===== config.mk =====
export PLATFORM = ihp-sg13g2
export DESIGN_NAME = oled_sdi_receiver
export DESIGN_NICKNAME = d
export VERILOG_FILES = /design/src/rtl/oled_pkg.sv /design/src/rtl/oled_rx_fifo.sv /design/src/rtl/oled_sdi_receiver.sv
export SDC_FILE = /design/constraint.sdc
export NUM_CORES = 1
export LEC_CHECK = 0
export ABC_AREA = 1
export BUFFER_PORTS_ARGS = -buffer_cell sg13g2_buf_2
export CAP_MARGIN = 20
export CORE_ASPECT_RATIO = 1.4
export CORE_MARGIN = 20
export CORE_UTILIZATION = 60
export DETAILED_ROUTE_END_ITERATION = 12
export PLACE_DENSITY = 0.82
export SYNTH_ARGS = -nofsm -noshare
export SYNTH_HDL_FRONTEND = slang
export SYNTH_HIERARCHICAL = 1
export SYNTH_SLANG_ARGS = --single-unit

===== constraint.sdc =====
create_clock -name HCLK -period 2.35 [get_ports HCLK]
set_input_delay 0.3525 -clock HCLK [delete_from_list [all_inputs] [get_ports HCLK]]
set_output_delay 0.3525 -clock HCLK [all_outputs]
set_load 0.03 [all_outputs]

===== src/rtl/oled_pkg.sv =====
// Shared definitions for the OLED serial link: command codes, decoder states,
// FIFO entry layout and the receiver register map.
package oled_pkg;

  localparam logic [7:0] CMD_SET_X     = 8'h15;
  localparam logic [7:0] CMD_SET_Y     = 8'h75;
  localparam logic [7:0] CMD_SET_PIXEL = 8'h5C;

  localparam logic [1:0] REG_STATUS = 2'd0;
  localparam logic [1:0] REG_WINDOW = 2'd1;
  localparam logic [1:0] REG_COUNT  = 2'd2;
  localparam logic [1:0] REG_POP    = 2'd3;

  typedef enum logic [2:0] {
    DEC_IDLE  = 3'd0,
    DEC_XARG0 = 3'd1,
    DEC_XARG1 = 3'd2,
    DEC_YARG0 = 3'd3,
    DEC_YARG1 = 3'd4,
    DEC_PIXHI = 3'd5,
    DEC_PIXLO = 3'd6
  } dec_state_e;

  typedef struct packed {
    logic [7:0]  row;
    logic [7:0]  col;
    logic [15:0] pixel;
  } fifo_entry_t;

  // A command byte arriving in one of these states cuts a sequence short.
  function automatic logic cmd_is_proto_err(input dec_state_e s);
    logic r;
    case (s)
      DEC_XARG0, DEC_XARG1, DEC_YARG0, DEC_YARG1, DEC_PIXLO: r = 1'b1;
      default: r = 1'b0;
    endcase
    return r;
  endfunction

endpackage


===== src/rtl/oled_rx_fifo.sv =====
// Synchronous pixel FIFO; a pop in the same cycle frees room for a push into a full FIFO.
module oled_rx_fifo #(
  parameter int DepthLog2 = 3,
  parameter int Width     = 32
) (
  input  logic             clk,
  input  logic             rst,
  input  logic             push,
  input  logic             pop,
  input  logic [Width-1:0] wdata,
  output logic [Width-1:0] rdata,
  output logic             full,
  output logic             empty
);

  localparam int Depth = 2 ** DepthLog2;

  logic [Width-1:0]     mem_r [Depth];
  logic [DepthLog2-1:0] wr_ptr_r;
  logic [DepthLog2-1:0] rd_ptr_r;
  logic [DepthLog2:0]   count_r;
  logic                 do_pop_s;
  logic                 do_push_s;

  assign full      = count_r[DepthLog2];
  assign empty     = (count_r == '0);
  assign do_pop_s  = pop && !empty;
  assign do_push_s = push && (!full || do_pop_s);
  assign rdata     = mem_r[rd_ptr_r];

  // storage array, written only on accepted pushes
  always_ff @(posedge clk) begin
    if (do_push_s) begin
      mem_r[wr_ptr_r] <= wdata;
    end
  end

  // pointers and occupancy
  always_ff @(posedge clk) begin
    if (rst) begin
      wr_ptr_r <= '0;
      rd_ptr_r <= '0;
      count_r  <= '0;
    end else begin
      if (do_push_s) begin
        wr_ptr_r <= wr_ptr_r + DepthLog2'(1);
      end
      if (do_pop_s) begin
        rd_ptr_r <= rd_ptr_r + DepthLog2'(1);
      end
      case ({do_push_s, do_pop_s})
        2'b10:   count_r <= count_r + (DepthLog2 + 1)'(1);
        2'b01:   count_r <= count_r - (DepthLog2 + 1)'(1);
        default: count_r <= count_r;
      endcase
    end
  end

endmodule


===== src/rtl/oled_sdi_receiver.sv =====
// OLED 4-wire serial link receiver/monitor with AHB-Lite register access.
// Optional feature macro: OLED_RX_IRQ_EN adds a registered level IRQ output.
module oled_sdi_receiver
  import oled_pkg::*;
#(
  parameter int FifoDepthLog2 = 3,
  parameter int ColMax        = 95,
  parameter int RowMax        = 63
) (
  input  logic        HCLK,
  input  logic        HRESET,
  input  logic        HSEL,
  input  logic        HREADY,
  input  logic        HWRITE,
  input  logic [1:0]  HTRANS,
  input  logic [2:0]  HSIZE,
  input  logic [31:0] HADDR,
  input  logic [31:0] HWDATA,
  output logic [31:0] HRDATA,
  output logic        HREADYOUT,
  input  logic        nCS,
  input  logic        DnC,
  input  logic        SDIN,
  input  logic        SCLK
`ifdef OLED_RX_IRQ_EN
  ,
  output logic        IRQ
`endif
);

  logic       sclk_q_r;
  logic [7:0] shift_r;
  logic [2:0] bit_cnt_r;
  logic       byte_valid_r;
  logic [7:0] byte_data_r;
  logic       byte_dnc_r;
  logic       sclk_rise_s;
  logic [7:0] shift_next_s;
  logic       frame_set_s;

  dec_state_e state_r, next_state_s;
  logic ld_col_start_s, ld_col_end_s, ld_row_start_s, ld_row_end_s;
  logic ld_pix_hi_s, pix_done_s, proto_set_s;

  logic [7:0]  col_start_r, col_end_r, row_start_r, row_end_r;
  logic [7:0]  cur_col_r, cur_row_r, pix_hi_r;
  logic [15:0] count_r;
  logic        frame_err_r, overflow_r, proto_err_r;

  logic        dp_valid_r, dp_write_r;
  logic [1:0]  dp_addr_r;
  logic        rd_s, wr_status_s, wr_count_s;

  fifo_entry_t fifo_wdata_s;
  logic [31:0] fifo_head_s;
  logic        fifo_full_s, fifo_empty_s, fifo_pop_s, overflow_set_s;
  logic        unused_s;

  assign HREADYOUT    = 1'b1;
  assign unused_s     = ^{HSIZE, HADDR[31:4], HADDR[1:0], HWDATA[31:5], HWDATA[1:0]};
  assign sclk_rise_s  = SCLK && !sclk_q_r && !nCS;
  assign shift_next_s = {shift_r[6:0], SDIN};
  assign frame_set_s  = nCS && (bit_cnt_r != 3'd0);

  // serial deserialiser: MSB first, DnC latched with the last bit
  always_ff @(posedge HCLK) begin
    if (HRESET) begin
      sclk_q_r     <= 1'b0;
      shift_r      <= 8'd0;
      bit_cnt_r    <= 3'd0;
      byte_valid_r <= 1'b0;
      byte_data_r  <= 8'd0;
      byte_dnc_r   <= 1'b0;
    end else begin
      sclk_q_r     <= SCLK;
      byte_valid_r <= 1'b0;
      if (nCS) begin
        bit_cnt_r <= 3'd0;
      end else if (sclk_rise_s) begin
        shift_r   <= shift_next_s;
        bit_cnt_r <= bit_cnt_r + 3'd1;
        if (bit_cnt_r == 3'd7) begin
          byte_valid_r <= 1'b1;
          byte_data_r  <= shift_next_s;
          byte_dnc_r   <= DnC;
        end
      end
    end
  end

  // decoder state register
  always_ff @(posedge HCLK) begin
    if (HRESET) begin
      state_r <= DEC_IDLE;
    end else begin
      state_r <= next_state_s;
    end
  end

  // decoder next state and load strobes; command bytes always restart decoding
  always_comb begin
    next_state_s   = state_r;
    ld_col_start_s = 1'b0;
    ld_col_end_s   = 1'b0;
    ld_row_start_s = 1'b0;
    ld_row_end_s   = 1'b0;
    ld_pix_hi_s    = 1'b0;
    pix_done_s     = 1'b0;
    proto_set_s    = 1'b0;
    if (byte_valid_r && byte_dnc_r) begin
      case (state_r)
        DEC_XARG0: begin ld_col_start_s = 1'b1; next_state_s = DEC_XARG1; end
        DEC_XARG1: begin ld_col_end_s   = 1'b1; next_state_s = DEC_IDLE;  end
        DEC_YARG0: begin ld_row_start_s = 1'b1; next_state_s = DEC_YARG1; end
        DEC_YARG1: begin ld_row_end_s   = 1'b1; next_state_s = DEC_IDLE;  end
        DEC_PIXHI: begin ld_pix_hi_s    = 1'b1; next_state_s = DEC_PIXLO; end
        DEC_PIXLO: begin pix_done_s     = 1'b1; next_state_s = DEC_PIXHI; end
        DEC_IDLE:  begin proto_set_s    = 1'b1; next_state_s = DEC_IDLE;  end
        default:   begin next_state_s   = DEC_IDLE; end
      endcase
    end else if (byte_valid_r) begin
      proto_set_s = cmd_is_proto_err(state_r);
      case (byte_data_r)
        CMD_SET_X:     next_state_s = DEC_XARG0;
        CMD_SET_Y:     next_state_s = DEC_YARG0;
        CMD_SET_PIXEL: next_state_s = DEC_PIXHI;
        default:       next_state_s = DEC_IDLE;
      endcase
    end else begin
      next_state_s = state_r;
    end
  end

  // window, cursor and pixel high byte
  always_ff @(posedge HCLK) begin
    if (HRESET) begin
      col_start_r <= 8'd0;
      col_end_r   <= 8'(ColMax);
      row_start_r <= 8'd0;
      row_end_r   <= 8'(RowMax);
      cur_col_r   <= 8'd0;
      cur_row_r   <= 8'd0;
      pix_hi_r    <= 8'd0;
    end else begin
      if (ld_col_start_s) col_start_r <= byte_data_r;
      if (ld_row_start_s) row_start_r <= byte_data_r;
      if (ld_pix_hi_s)    pix_hi_r    <= byte_data_r;
      if (ld_col_end_s) begin
        col_end_r <= byte_data_r;
        cur_col_r <= col_start_r;
      end
      if (ld_row_end_s) begin
        row_end_r <= byte_data_r;
        cur_row_r <= row_start_r;
      end
      if (pix_done_s) begin
        if (cur_col_r == col_end_r) begin
          cur_col_r <= col_start_r;
          cur_row_r <= (cur_row_r == row_end_r) ? row_start_r : cur_row_r + 8'd1;
        end else begin
          cur_col_r <= cur_col_r + 8'd1;
        end
      end
    end
  end

  assign rd_s        = dp_valid_r && !dp_write_r;
  assign wr_status_s = dp_valid_r && dp_write_r && (dp_addr_r == REG_STATUS);
  assign wr_count_s  = dp_valid_r && dp_write_r && (dp_addr_r == REG_COUNT);
  assign fifo_pop_s  = rd_s && (dp_addr_r == REG_POP) && !fifo_empty_s;
  assign overflow_set_s = pix_done_s && fifo_full_s && !fifo_pop_s;
  assign fifo_wdata_s   = '{row: cur_row_r, col: cur_col_r, pixel: {pix_hi_r, byte_data_r}};

  // pixel count (saturating) and sticky flags; a set beats a same-cycle clear
  always_ff @(posedge HCLK) begin
    if (HRESET) begin
      count_r     <= 16'd0;
      frame_err_r <= 1'b0;
      overflow_r  <= 1'b0;
      proto_err_r <= 1'b0;
    end else begin
      if (wr_count_s) begin
        count_r <= 16'd0;
      end else if (pix_done_s && (count_r != 16'hFFFF)) begin
        count_r <= count_r + 16'd1;
      end
      frame_err_r <= frame_set_s    | (frame_err_r & ~(wr_status_s & HWDATA[2]));
      overflow_r  <= overflow_set_s | (overflow_r  & ~(wr_status_s & HWDATA[3]));
      proto_err_r <= proto_set_s    | (proto_err_r & ~(wr_status_s & HWDATA[4]));
    end
  end

  // AHB address phase capture
  always_ff @(posedge HCLK) begin
    if (HRESET) begin
      dp_valid_r <= 1'b0;
      dp_write_r <= 1'b0;
      dp_addr_r  <= 2'd0;
    end else begin
      dp_valid_r <= HREADY && HSEL && (HTRANS != 2'b00);
      dp_write_r <= HWRITE;
      dp_addr_r  <= HADDR[3:2];
    end
  end

  // read mux for the current data phase
  always_comb begin
    HRDATA = 32'd0;
    if (rd_s) begin
      case (dp_addr_r)
        REG_STATUS: HRDATA = {27'd0, proto_err_r, overflow_r, frame_err_r, fifo_full_s, !fifo_empty_s};
        REG_WINDOW: HRDATA = {row_end_r, row_start_r, col_end_r, col_start_r};
        REG_COUNT:  HRDATA = {16'd0, count_r};
        REG_POP:    HRDATA = fifo_empty_s ? 32'd0 : fifo_head_s;
        default:    HRDATA = 32'd0;
      endcase
    end else begin
      HRDATA = 32'd0;
    end
  end

  oled_rx_fifo #(
    .DepthLog2 (FifoDepthLog2),
    .Width     (32)
  ) u_fifo (
    .clk   (HCLK),
    .rst   (HRESET),
    .push  (pix_done_s),
    .pop   (fifo_pop_s),
    .wdata (fifo_wdata_s),
    .rdata (fifo_head_s),
    .full  (fifo_full_s),
    .empty (fifo_empty_s)
  );

`ifdef OLED_RX_IRQ_EN
  logic irq_r;
  assign IRQ = irq_r;

  // level interrupt: pending pixels or any sticky error
  always_ff @(posedge HCLK) begin
    if (HRESET) begin
      irq_r <= 1'b0;
    end else begin
      irq_r <= !fifo_empty_s | frame_err_r | overflow_r | proto_err_r;
    end
  end
`endif

endmodule

==> results of run 1 <==
-- kinds of logic (layout without fill, tap and decap cells) --
group | Yosys count | in the layout | share of synthesized area
buffers and inverters | 352 | 555 | 0.07567
AND/OR/NAND/NOR | 552 | 552 | 0.1276
AO/OA/AOI/OAI | 768 | 768 | 0.2144
other | 2 | 373 | 0.0004380
XOR/XNOR | 33 | 33 | 0.01445
multiplexers | 32 | 32 | 0.01752
flip-flops | 372 | 372 | 0.5499
-- cell usage after synthesis, types with 2 or more instances --
library cell / count
a221oi_1: 13
nor3_2: 4
a21o_1: 9
and3_1: 2
nand4_1: 5
dfrbpq_1: 372
o21ai_1: 558
nand2_1: 344
a22oi_1: 16
nor3_1: 12
mux2_1: 32
buf_1: 86
nand2_2: 6
nor2_1: 124
nand2b_1: 3
xnor2_1: 17
buf_4: 5
nand3_1: 29
a21oi_1: 171
buf_8: 14
inv_1: 208
tiehi: 2
nor4_1: 5
buf_2: 34
xor2_1: 16
inv_2: 4
nor2b_1: 16
-- final cells by class --
cell class	count	area share
Multi-Input combinational cell	1385	0.3166
Tie cell	373	0.06913
Clock buffer	57	0.06103
Timing Repair Buffer	284	0.05760
Inverter	213	0.02993
Clock inverter	1	0.0002780
Sequential cell	372	0.4655
-- worst max-delay path by stage --
stage	start	to	slack, ns	cells past startpoint
3_3_place_gp	count_r[1]	count_r[7]	0.29	12
6_report	register	HRDATA[28]	0.16	11
5_1_grt	register	HRDATA[2]	0.0009	12
2_1_floorplan	byte_valid_r	u_fifo/mem_r[3][24]	0.66	14
3_5_place_dp	count_r[1]	count_r[7]	0.17	12
4_1_cts	register	HRDATA[28]	0.01	11
-- power breakdown --
group | internal, µW | total [µW] | switching (µW)
clock | 3240 | 5020 | 1780
sequential | 8560 | 8570 | 4.49
combinational | 24.1 | 149 | 124
total | 11800 | 13700 | 1910
-- placed cells by master, fill, tap and decap left out, types with 32 or more instances in the layout --
master    netlist  routed
a21oi_1       171     171
buf_1          86     206
buf_16          0      48
buf_2          34      70
dfrbpq_1      372     371
inv_1         208     208
mux2_1         32      32
nand2_1       344     344
nor2_1        124     123
o21ai_1       558     558
tiehi           2     373
-- metrics by stage --
step	instances	setup slack [ns]	cell area [µm²]	total power (µW)	util
6_report	2685	0.1579	39160	13740	0.7258
5_1_grt	2685	0.0009133	39160	13990	0.7258
4_1_cts	2679	0.01423	39080	13750	0.7244
3_5_place_dp	2621	0.1701	36680	8770	0.6798
3_3_place_gp	2621	0.2925	36680	8767	0.6798
2_1_floorplan	2482	0.6593	35830	8741	-
-- per-layer routing --
layer | track usage | vias up | part of all wire
Metal1 | - | 8127 | -
Metal2 | 0.3077 | 7343 | 0.55
Metal3 | 0.1515 | 698 | 0.38
Metal4 | 0.007399 | 2 | 0.073
Metal5 | 0 | - | 0.000061
-- repair_timing --
action	4_1_cts	5_1_grt
resized for setup	2	11
pin swaps	0	1
setup buffers	0	6
endpoints found under the setup margin	7	27
==> key figures, run 1 <==
Floorplanning
  • Initial Util: 0.6142
  • Die area: ~76,000 µm²
  • Area of the core: 53,950 µm²
  • Ports: 111
  • Die H: 318.1 µm
  • Die span in x: 238.6 µm
  • Tap Count: 0
  • Row count: 72

Min path
  • End of the worst hold path: dp_write_r
  • Hold Path Stages: 2
  • Min-delay worst type: input pin to register
  • Min-delay src: HWRITE

Job
  • Max-cap violations: 0

Logic synthesis
  • Post-Syn Instances: about 2,100
  • Seq cells post-synth: about 370
  • Sequential fraction of the synthesis area: 0.5499
  • Share of the synthesized area in the top cell type: 0.5499
  • Primary FF master, synth: dfrbpq_1
  • Biggest area consumer among synthesized cells: dfrbpq_1
  • Top post-synthesis cells by area: dfrbpq_1, o21ai_1, nand2_1
  • Average cell area after synthesis: between 15 and 20 µm²
  • Distinct cells, synth: 31
  • Synthesized area: between 30,000 and 40,000 µm²
  • YS warnings: 4

Pwr
  • Max rail drop VDD: between 0.009 and 0.01 V
  • Pwr Density: 350.8 nW/µm²
  • Leakage: ~1.2 µW

Clocking
  • Clk buf depth: 3
  • Sinks on Clock Net: 372
  • CTS Hold Buffers Added: 0
  • Worst-path clk slew: 0.03 ns
  • Cts bufs inserted: 56
  • Worst skew pair latency: ~0.33 ns
  • CTS H-tree depth: 3
  • CTS tree: done
  • Root Buffer: buf_8

Timing
  • Max-slew violation count: 0
  • Final hold slack: ~0.17 ns
  • Unrepaired setup endpoints after global routing: no
  • Final TNS setup: 0 ns
  • Slew @ Worst Pin: approximately 0.34 ns
  • Fmax achieved: 456.2 MHz
  • Relative slew slack: 0.8628
  • Final min period: roughly 2.2 ns
  • Final Setup Violations: 0
  • Pins over their fanout limit: 0
  • Worst Clk Skew: 0.01659 ns
  • Final Cycle Share: 0.9328
  • Final hold violation count: 0

Placement
  • Quantity of I/O buffers inserted on ports: 47
  • Post-detail-place hpwl: 49,240 µm
  • Routability cong.: between 0.5 and 0.6

Setup path
  • Worst r2r path cells: 11
  • Flop-to-flop setup slack: 0.23 ns
  • Most frequent cell on the critical path: buf_2
  • Crit-path cells: inv_1, buf_2, buf_2, buf_2, buf_1, o21ai_1, o21ai_1, mux2_1, inv_1, o21ai_1, buf_2
  • Worst path top cell family by delay: buffers and inverters
  • CP Launch Type: register
  • Critical path's slowest cell: dfrbpq_2
  • Launch point of the worst reg-to-reg path: byte_valid_r
  • WP buf/inv: 7
  • FF-to-FF End: u_fifo/mem_r[5][30]
  • Slowest stage delay, CP: 0.23 ns
  • Crit path required time: around 2 ns
  • Worst Path Arrival: roughly 1.8 ns
  • Critical path class: register to primary output
  • Endpoint class of the critical path: primary output
  • Crit-path max FO: 8

Status
  • Outcome: complete, no violations

GRT
  • First-pass GRT wire length: around 100,000 µm
  • Vias in the first global route: 15,280
  • Initial antenna violation count: 0
  • GRT Util Overall: 0.1122
  • Largest net degree at the start of global routing: 9
  • Gr ovfl total: 0

Drt
  • Detailed router's first-iteration violation count: between 1,000 and 1,500
  • Pre-antenna DRT Iters: 7
  • Wire length per cell: approximately 24 µm
  • # DRC: 0
  • Total wire length: 65,440 µm
  • Metal4 WL: between 4000 and 5000 µm
  • Detail Route Metal3 WL: 24,770 µm
  • Vias per inst: ~6
  • Via Count: between 15,000 and 20,000
  • Wire length on Metal2: between 30,000 and 40,000 µm
  • ANT nets after route: 0

Final layout
  • Largest register FFs: roughly 260
  • Layout fillers: around 2,400
  • Final layout net count: ~2,800
  • Largest Register: u_fifo/mem_r
  • Antenna Cells: 0
  • Largest regs: u_fifo/mem_r (256), count_r (16)
  • Area delta synth->final: 18.16%
  • Multi-input logic area: between 10,000 and 15,000 µm²
  • Sequential Area: 18,230 µm²
  • Share of cells above drive strength 1: 0.05736
(Power assumes the default switching activity.)
==> inputs of run 2 (changes only) <==
--- a/config.mk
+++ b/config.mk
@@ -12,6 +12,7 @@
 export CORE_MARGIN = 20
 export CORE_UTILIZATION = 60
 export DETAILED_ROUTE_END_ITERATION = 12
+export GPL_TIMING_DRIVEN = 0
 export PLACE_DENSITY = 0.82
 export SYNTH_ARGS = -nofsm -noshare
 export SYNTH_HDL_FRONTEND = slang
==> run 2 against run 1 <==
Net effect: clock-buffer cell count unchanged; register-to-register slack got worse by 0.18 ns; combinational power is 7% higher; critical path depth is 14 higher; non-clock buffer count grew 72; core utilization is 2.0 points higher; via count grew 7.6%; cell area is 2.7% higher; die area stayed put; worst setup slack worse by 0.11 ns; global-route usage grew 2.1 points; clock skew decreased by 0.0051 ns.
==> key figures, run 2 (synthesis gave the netlist of run 1 again) <==
Timing
  • Worst Clk Skew: around 0.011 ns
  • Final hold violation count: 0
  • Relative slew slack: 0.8270
  • Fmax achieved: 435.3 MHz
  • Max-slew violation count: 0
  • Final worst setup slack: between 0.05 and 0.06 ns
  • Slew @ Worst Pin: 0.4339 ns
  • Final Cycle Share: 0.9776
  • Final min period: 2.297 ns
  • Final Setup Violations: 0
  • Unrepaired setup endpoints after global routing: yes
  • Pins over their fanout limit: 0

Floorplanning
  • Tap Count: 0
  • Die area: ~76,000 µm²
  • Die span in x: 238.6 µm
  • Initial Util: 0.6142
  • Row count: just over 70
  • Die H: around 320 µm
  • Area of the core: around 54,000 µm²
  • Ports: ~110

Final layout
  • Share of cells above drive strength 1: 0.09249
  • Area delta synth->final: 21.36%
  • Largest register FFs: about 260
  • Final Instance Area: 40,220 µm²
  • Largest regs: u_fifo/mem_r (256), count_r (16)
  • Layout fillers: roughly 2,300
  • Commonest non-fill, non-tap cell in the layout: o21ai_1
  • Antenna Cells: 0
  • Final layout net count: about 2,800
  • Sequential Area: about 18,000 µm²
  • Multi-input logic area: 12,420 µm²
  • Commonest non-fill, non-tap cells in the layout: o21ai_1, tiehi, dfrbpq_1
  • Largest Register: u_fifo/mem_r

Drt
  • Pre-antenna DRT Iters: 5
  • Vias per inst: approximately 6.3
  • Total wire length: just under 80,000 µm
  • Via Count: around 17,000
  • Detailed router's first-iteration violation count: between 1,500 and 2,000
  • Wire length per cell: approximately 29 µm
  • # DRC: 0
  • ANT nets after route: 0

Clocking
  • CTS tree: done
  • Worst skew pair latency: roughly 0.34 ns
  • CTS H-tree depth: 3
  • CTS Hold Buffers Added: 0
  • Cts bufs inserted: 56
  • Root Buffer: buf_8
  • Sinks on Clock Net: approximately 370
  • Clk buf depth: 3
  • Worst-path clk slew: ~0.03 ns

GRT
  • Global Route Metal2 Usage: 0.3614
  • Routing usage on Metal4: 0.02652
  • GR peak layer: Metal2
  • Initial antenna violation count: 0
  • First-pass GRT wire length: roughly 120,000 µm
  • Vias in the first global route: roughly 16,000
  • Metal3 Track Usage GR: 0.1698
  • GRT Util Overall: 0.1334
  • Gr ovfl total: 0
  • Largest net degree at the start of global routing: 9

Placement
  • Post-detail-place hpwl: between 60,000 and 70,000 µm
  • Routability cong.: approximately 0.5
  • Quantity of I/O buffers inserted on ports: 47
  • Placed Area: roughly 37,000 µm²
  • Pre-CTS WS: -1.140 ns

Setup path
  • CP Launch Type: register
  • Worst path top cell family by delay: buffers and inverters
  • Slowest stage delay, CP: 0.21 ns
  • Critical path class: register to register
  • Crit path required time: roughly 2.5 ns
  • WP buf/inv: 21
  • Most frequent cell on the critical path: buf_1
  • Crit-path max FO: 4
  • Critical path's slowest cell: dfrbpq_2
  • Endpoint class of the critical path: register
  • Worst Path Arrival: 2.48 ns

Pwr
  • Max rail drop VDD: ~0.015 V
  • Total power: between 10,000 and 15,000 µW
  • Comb power frac: 0.012
  • Pwr Density: about 340 nW/µm²
  • Switch share: 0.1424
  • Leakage: between 1 and 1.5 µW
  • Clock network power share: 0.367
  • Seq pwr share: 0.621
  • NetSw: about 2000 µW
  • Power Internal: 11,830 µW

Min path
  • Min-delay worst type: input pin to register

Status
  • Outcome: complete, no violations

Job
  • Max-cap violations: 0
==> run 2: final timing paths <==
kind | startpoint | to | slack, ns | depth (start not counted)
hold reg to reg | u_fifo/mem_r[3][24] | u_fifo/mem_r[3][24] | 0.28 | 2
hold / removal | HWRITE | dp_write_r | 0.17 | 2
setup reg to reg | byte_valid_r | cur_col_r[5] | 0.05 | 25
setup / recovery | byte_valid_r | cur_col_r[5] | 0.05 | 25
==> run 2: repair_timing <==
action,CTS,global route
setup endpoints to repair,297,265
pin swaps,3,9
setup buffers,6,28
gates resized for setup,59,47
==> run 2: cell type report <==
class	count	share of cell area
flip-flops and latches	372	0.4533
repair buffers	217	0.04773
clock buffers	57	0.05942
tie cells	373	0.06731
plain buffers	139	0.03393
inverters	213	0.02932
multi-input cells	1385	0.3087
clock inverters	1	0.0002707
==> run 2: worst reg2reg max path, stage by stage, from the launching register on <==
cell,delay [ns]
dfrbpq_2,0.21
nand2_2,0.08
nor3_2,0.12
buf_1,0.10
buf_1,0.07
buf_1,0.06
buf_1,0.06
buf_1,0.07
buf_1,0.07
buf_1,0.07
buf_1,0.07
buf_1,0.07
buf_1,0.08
buf_1,0.09
buf_1,0.08
buf_1,0.07
buf_1,0.06
buf_1,0.06
buf_1,0.07
buf_1,0.07
buf_1,0.07
buf_1,0.07
buf_1,0.08
buf_2,0.09
o21ai_1,0.07
a221oi_1,0.15
==> run 2: layer usage <==
layer,wire [µm],vias up
Metal3,28500,1127
Metal5,108,-
Metal4,10220,16
Metal1,-,8253
Metal2,40380,7999
==> run 2: power groups by stage <==
stage	Sequential (µW)	Clock, µW	Combinational [µW]
3_3_place_gp	8640	0	133
6_report	8570	5060	160
4_1_cts	8560	5050	144
5_1_grt	8560	5260	182
2_1_floorplan	8640	0	105
3_5_place_dp	8640	0	144
==> run 2: through the flow <==
stage | std cells | hold slack (ns) | TNS, ns | util
CTS | 2729 | 0.1432 | 0 | 0.7389
floorplan | 2482 | 0.2567 | 0 | -
finish | 2757 | 0.1707 | 0 | 0.7454
detailed placement | 2665 | 0.2806 | -210.42 | 0.6903
global route | 2757 | 0.1354 | -0.1287 | 0.7454
global placement | 2529 | 0.2765 | 0 | 0.6720
==> inputs of run 3 (changes only) <==
--- a/config.mk
+++ b/config.mk
@@ -14,6 +14,7 @@
 export DETAILED_ROUTE_END_ITERATION = 12
 export GPL_TIMING_DRIVEN = 0
 export PLACE_DENSITY = 0.82
+export RECOVER_POWER = 25
 export SYNTH_ARGS = -nofsm -noshare
 export SYNTH_HDL_FRONTEND = slang
 export SYNTH_HIERARCHICAL = 1
==> run 3 against run 2 <==
Net effect: power about the same; fmax increased by 0.26%; cell count unchanged; critical path depth unchanged; cell area about the same; critical path type unchanged; largest cell class unchanged; largest power group unchanged.
==> key figures, run 3 (synthesis gave the netlist of run 1 again) <==
Drt
  • Detailed router's first-iteration violation count: between 1,500 and 2,000
  • Total wire length: approximately 80,000 µm
  • Wire length per cell: 28.72 µm
  • Vias per inst: roughly 6.3
  • Pre-antenna DRT Iters: 5
  • Via Count: 17,420
  • # DRC: 0
  • ANT nets after route: 0

Placement
  • Quantity of I/O buffers inserted on ports: 47
  • Post-detail-place hpwl: a little over 60,000 µm
  • Pre-CTS WS: -1.140 ns
  • Placed Area: between 30,000 and 40,000 µm²
  • Routability cong.: 0.5083
  • Placed insts: roughly 2,700

Timing
  • Slew @ Worst Pin: approximately 0.40 ns
  • Final Setup Violations: 0
  • Pins over their fanout limit: 0
  • Max-slew violation count: 0
  • Final worst setup slack: approximately 0.059 ns
  • Final hold slack: around 0.17 ns
  • Worst Clk Skew: 0.01149 ns
  • Final min period: between 2 and 2.5 ns
  • Unrepaired setup endpoints after global routing: yes
  • Final Cycle Share: 0.9751
  • Final TNS setup: 0 ns
  • Final hold violation count: 0
  • Relative slew slack: 0.8389
  • Fmax achieved: around 440 MHz

Clocking
  • CTS Hold Buffers Added: 0
  • Worst-path clk slew: about 0.030 ns
  • CTS H-tree depth: 3
  • Cts bufs inserted: 56
  • Clk buf depth: 3
  • Worst skew pair latency: approximately 0.34 ns
  • Root Buffer: buf_8
  • CTS tree: done
  • Sinks on Clock Net: 372

GRT
  • GRT Util Overall: 0.1334
  • Gr ovfl total: 0
  • Initial antenna violation count: 0
  • Vias in the first global route: 16,090
  • Largest net degree at the start of global routing: 9
  • First-pass GRT wire length: 117,400 µm

Setup path
  • Worst path top cell family by delay: buffers and inverters
  • Most frequent cell on the critical path: buf_1
  • Critical path's slowest cell: dfrbpq_2
  • Stages on worst setup path: 25
  • Endpoint class of the critical path: register
  • Critical path class: register to register
  • Crit path required time: about 2.5 ns
  • WP buf/inv: 21
  • Worst setup startpoint: byte_valid_r
  • Worst r2r path cells: 25
  • Slowest stage delay, CP: around 0.21 ns
  • Crit-path max FO: 4
  • CP Launch Type: register
  • Worst Path Arrival: about 2.5 ns
  • Launch point of the worst reg-to-reg path: byte_valid_r

Min path
  • Hold Path Stages: 2
  • Min-delay src: HWRITE
  • Min-delay worst type: input pin to register

Final layout
  • Commonest non-fill, non-tap cell in the layout: o21ai_1
  • Commonest non-fill, non-tap cells in the layout: o21ai_1, tiehi, dfrbpq_1
  • Finished Layout Cells: approximately 2,800
  • Antenna Cells: 0
  • Final layout net count: about 2,800
  • Largest Register: u_fifo/mem_r
  • Share of cells above drive strength 1: 0.09104
  • Largest register FFs: approximately 260
  • Area delta synth->final: 21.34%
  • Final Instance Area: around 40,000 µm²
  • Largest regs: u_fifo/mem_r (256), count_r (16)

Floorplanning
  • Ports: around 110
  • Die H: 318.1 µm
  • Tap Count: 0
  • Row count: slightly above 70
  • Die area: approximately 76,000 µm²
  • Die span in x: around 240 µm
  • Initial Util: 0.6142
  • Area of the core: around 54,000 µm²

Job
  • Max-cap violations: 0

Status
  • Outcome: complete, no violations

Pwr
  • Max rail drop VDD: approximately 0.015 V
  • Pwr Density: 342.9 nW/µm²
  • Leakage: between 1 and 1.5 µW
==> run 3: cell types whose count changed in the layout (fill, tap and decap cells not counted) <==
cell    previous run  this run
buf_1            187       190
buf_2            130       127
nor2_1           121       122
nor2_2             3         2
==> run 3: per-stage QoR <==
stage	util	total power, µW
after floorplan	-	8741
final	0.7453	13790
after global routing	0.7453	14010
after global placement	0.6720	8770
after CTS	0.7389	13760
after detailed placement	0.6903	8780
==> run 3: area by class of cell <==
cell class | instances | area (µm²)
tie cells | 373 | 2707
flip-flops and latches | 372 | 18230
repair buffers | 217 | 1918
inverters | 213 | 1179
fillers | 2326 | 13740
plain buffers | 139 | 1361
clock buffers | 57 | 2390
multi-input cells | 1385 | 12410
clock inverters | 1 | 10.89
==> run 3: final timing paths <==
| kind | end | slack [ns] |
|---|---|---|
| hold / removal | dp_write_r | 0.17 |
| setup / recovery | cur_col_r[5] | 0.06 |
| setup reg to reg | cur_col_r[5] | 0.06 |
| hold reg to reg | u_fifo/mem_r[3][24] | 0.28 |
==> run 3: routing by layer <==
| metal | vias to the layer above | track usage | routed length [µm] | part of all wire |
|---|---|---|---|---|
| Metal3 | 1150 | 0.1698 | 28460 | 0.36 |
| Metal1 | 8260 | - | - | - |
| Metal2 | 7991 | 0.3614 | 40320 | 0.51 |
| Metal5 | - | 0 | 93 | 0.0012 |
| Metal4 | 18 | 0.02652 | 10310 | 0.13 |
==> run 3: repair_timing <==
item | in CTS | in global routing
setup buffers | 6 | 28
setup endpoints to repair | 297 | 265
resized for setup | 59 | 47
pin swaps | 3 | 9
==> run 3: power breakdown <==
| part | switching, µW | internal (µW) | total [µW] |
|---|---|---|---|
| registers | 4.40 | 8560 | 8570 |
| clock network | 1830 | 3240 | 5060 |
| logic | 133 | 26.8 | 160 |
| total | 1960 | 11800 | 13800 |
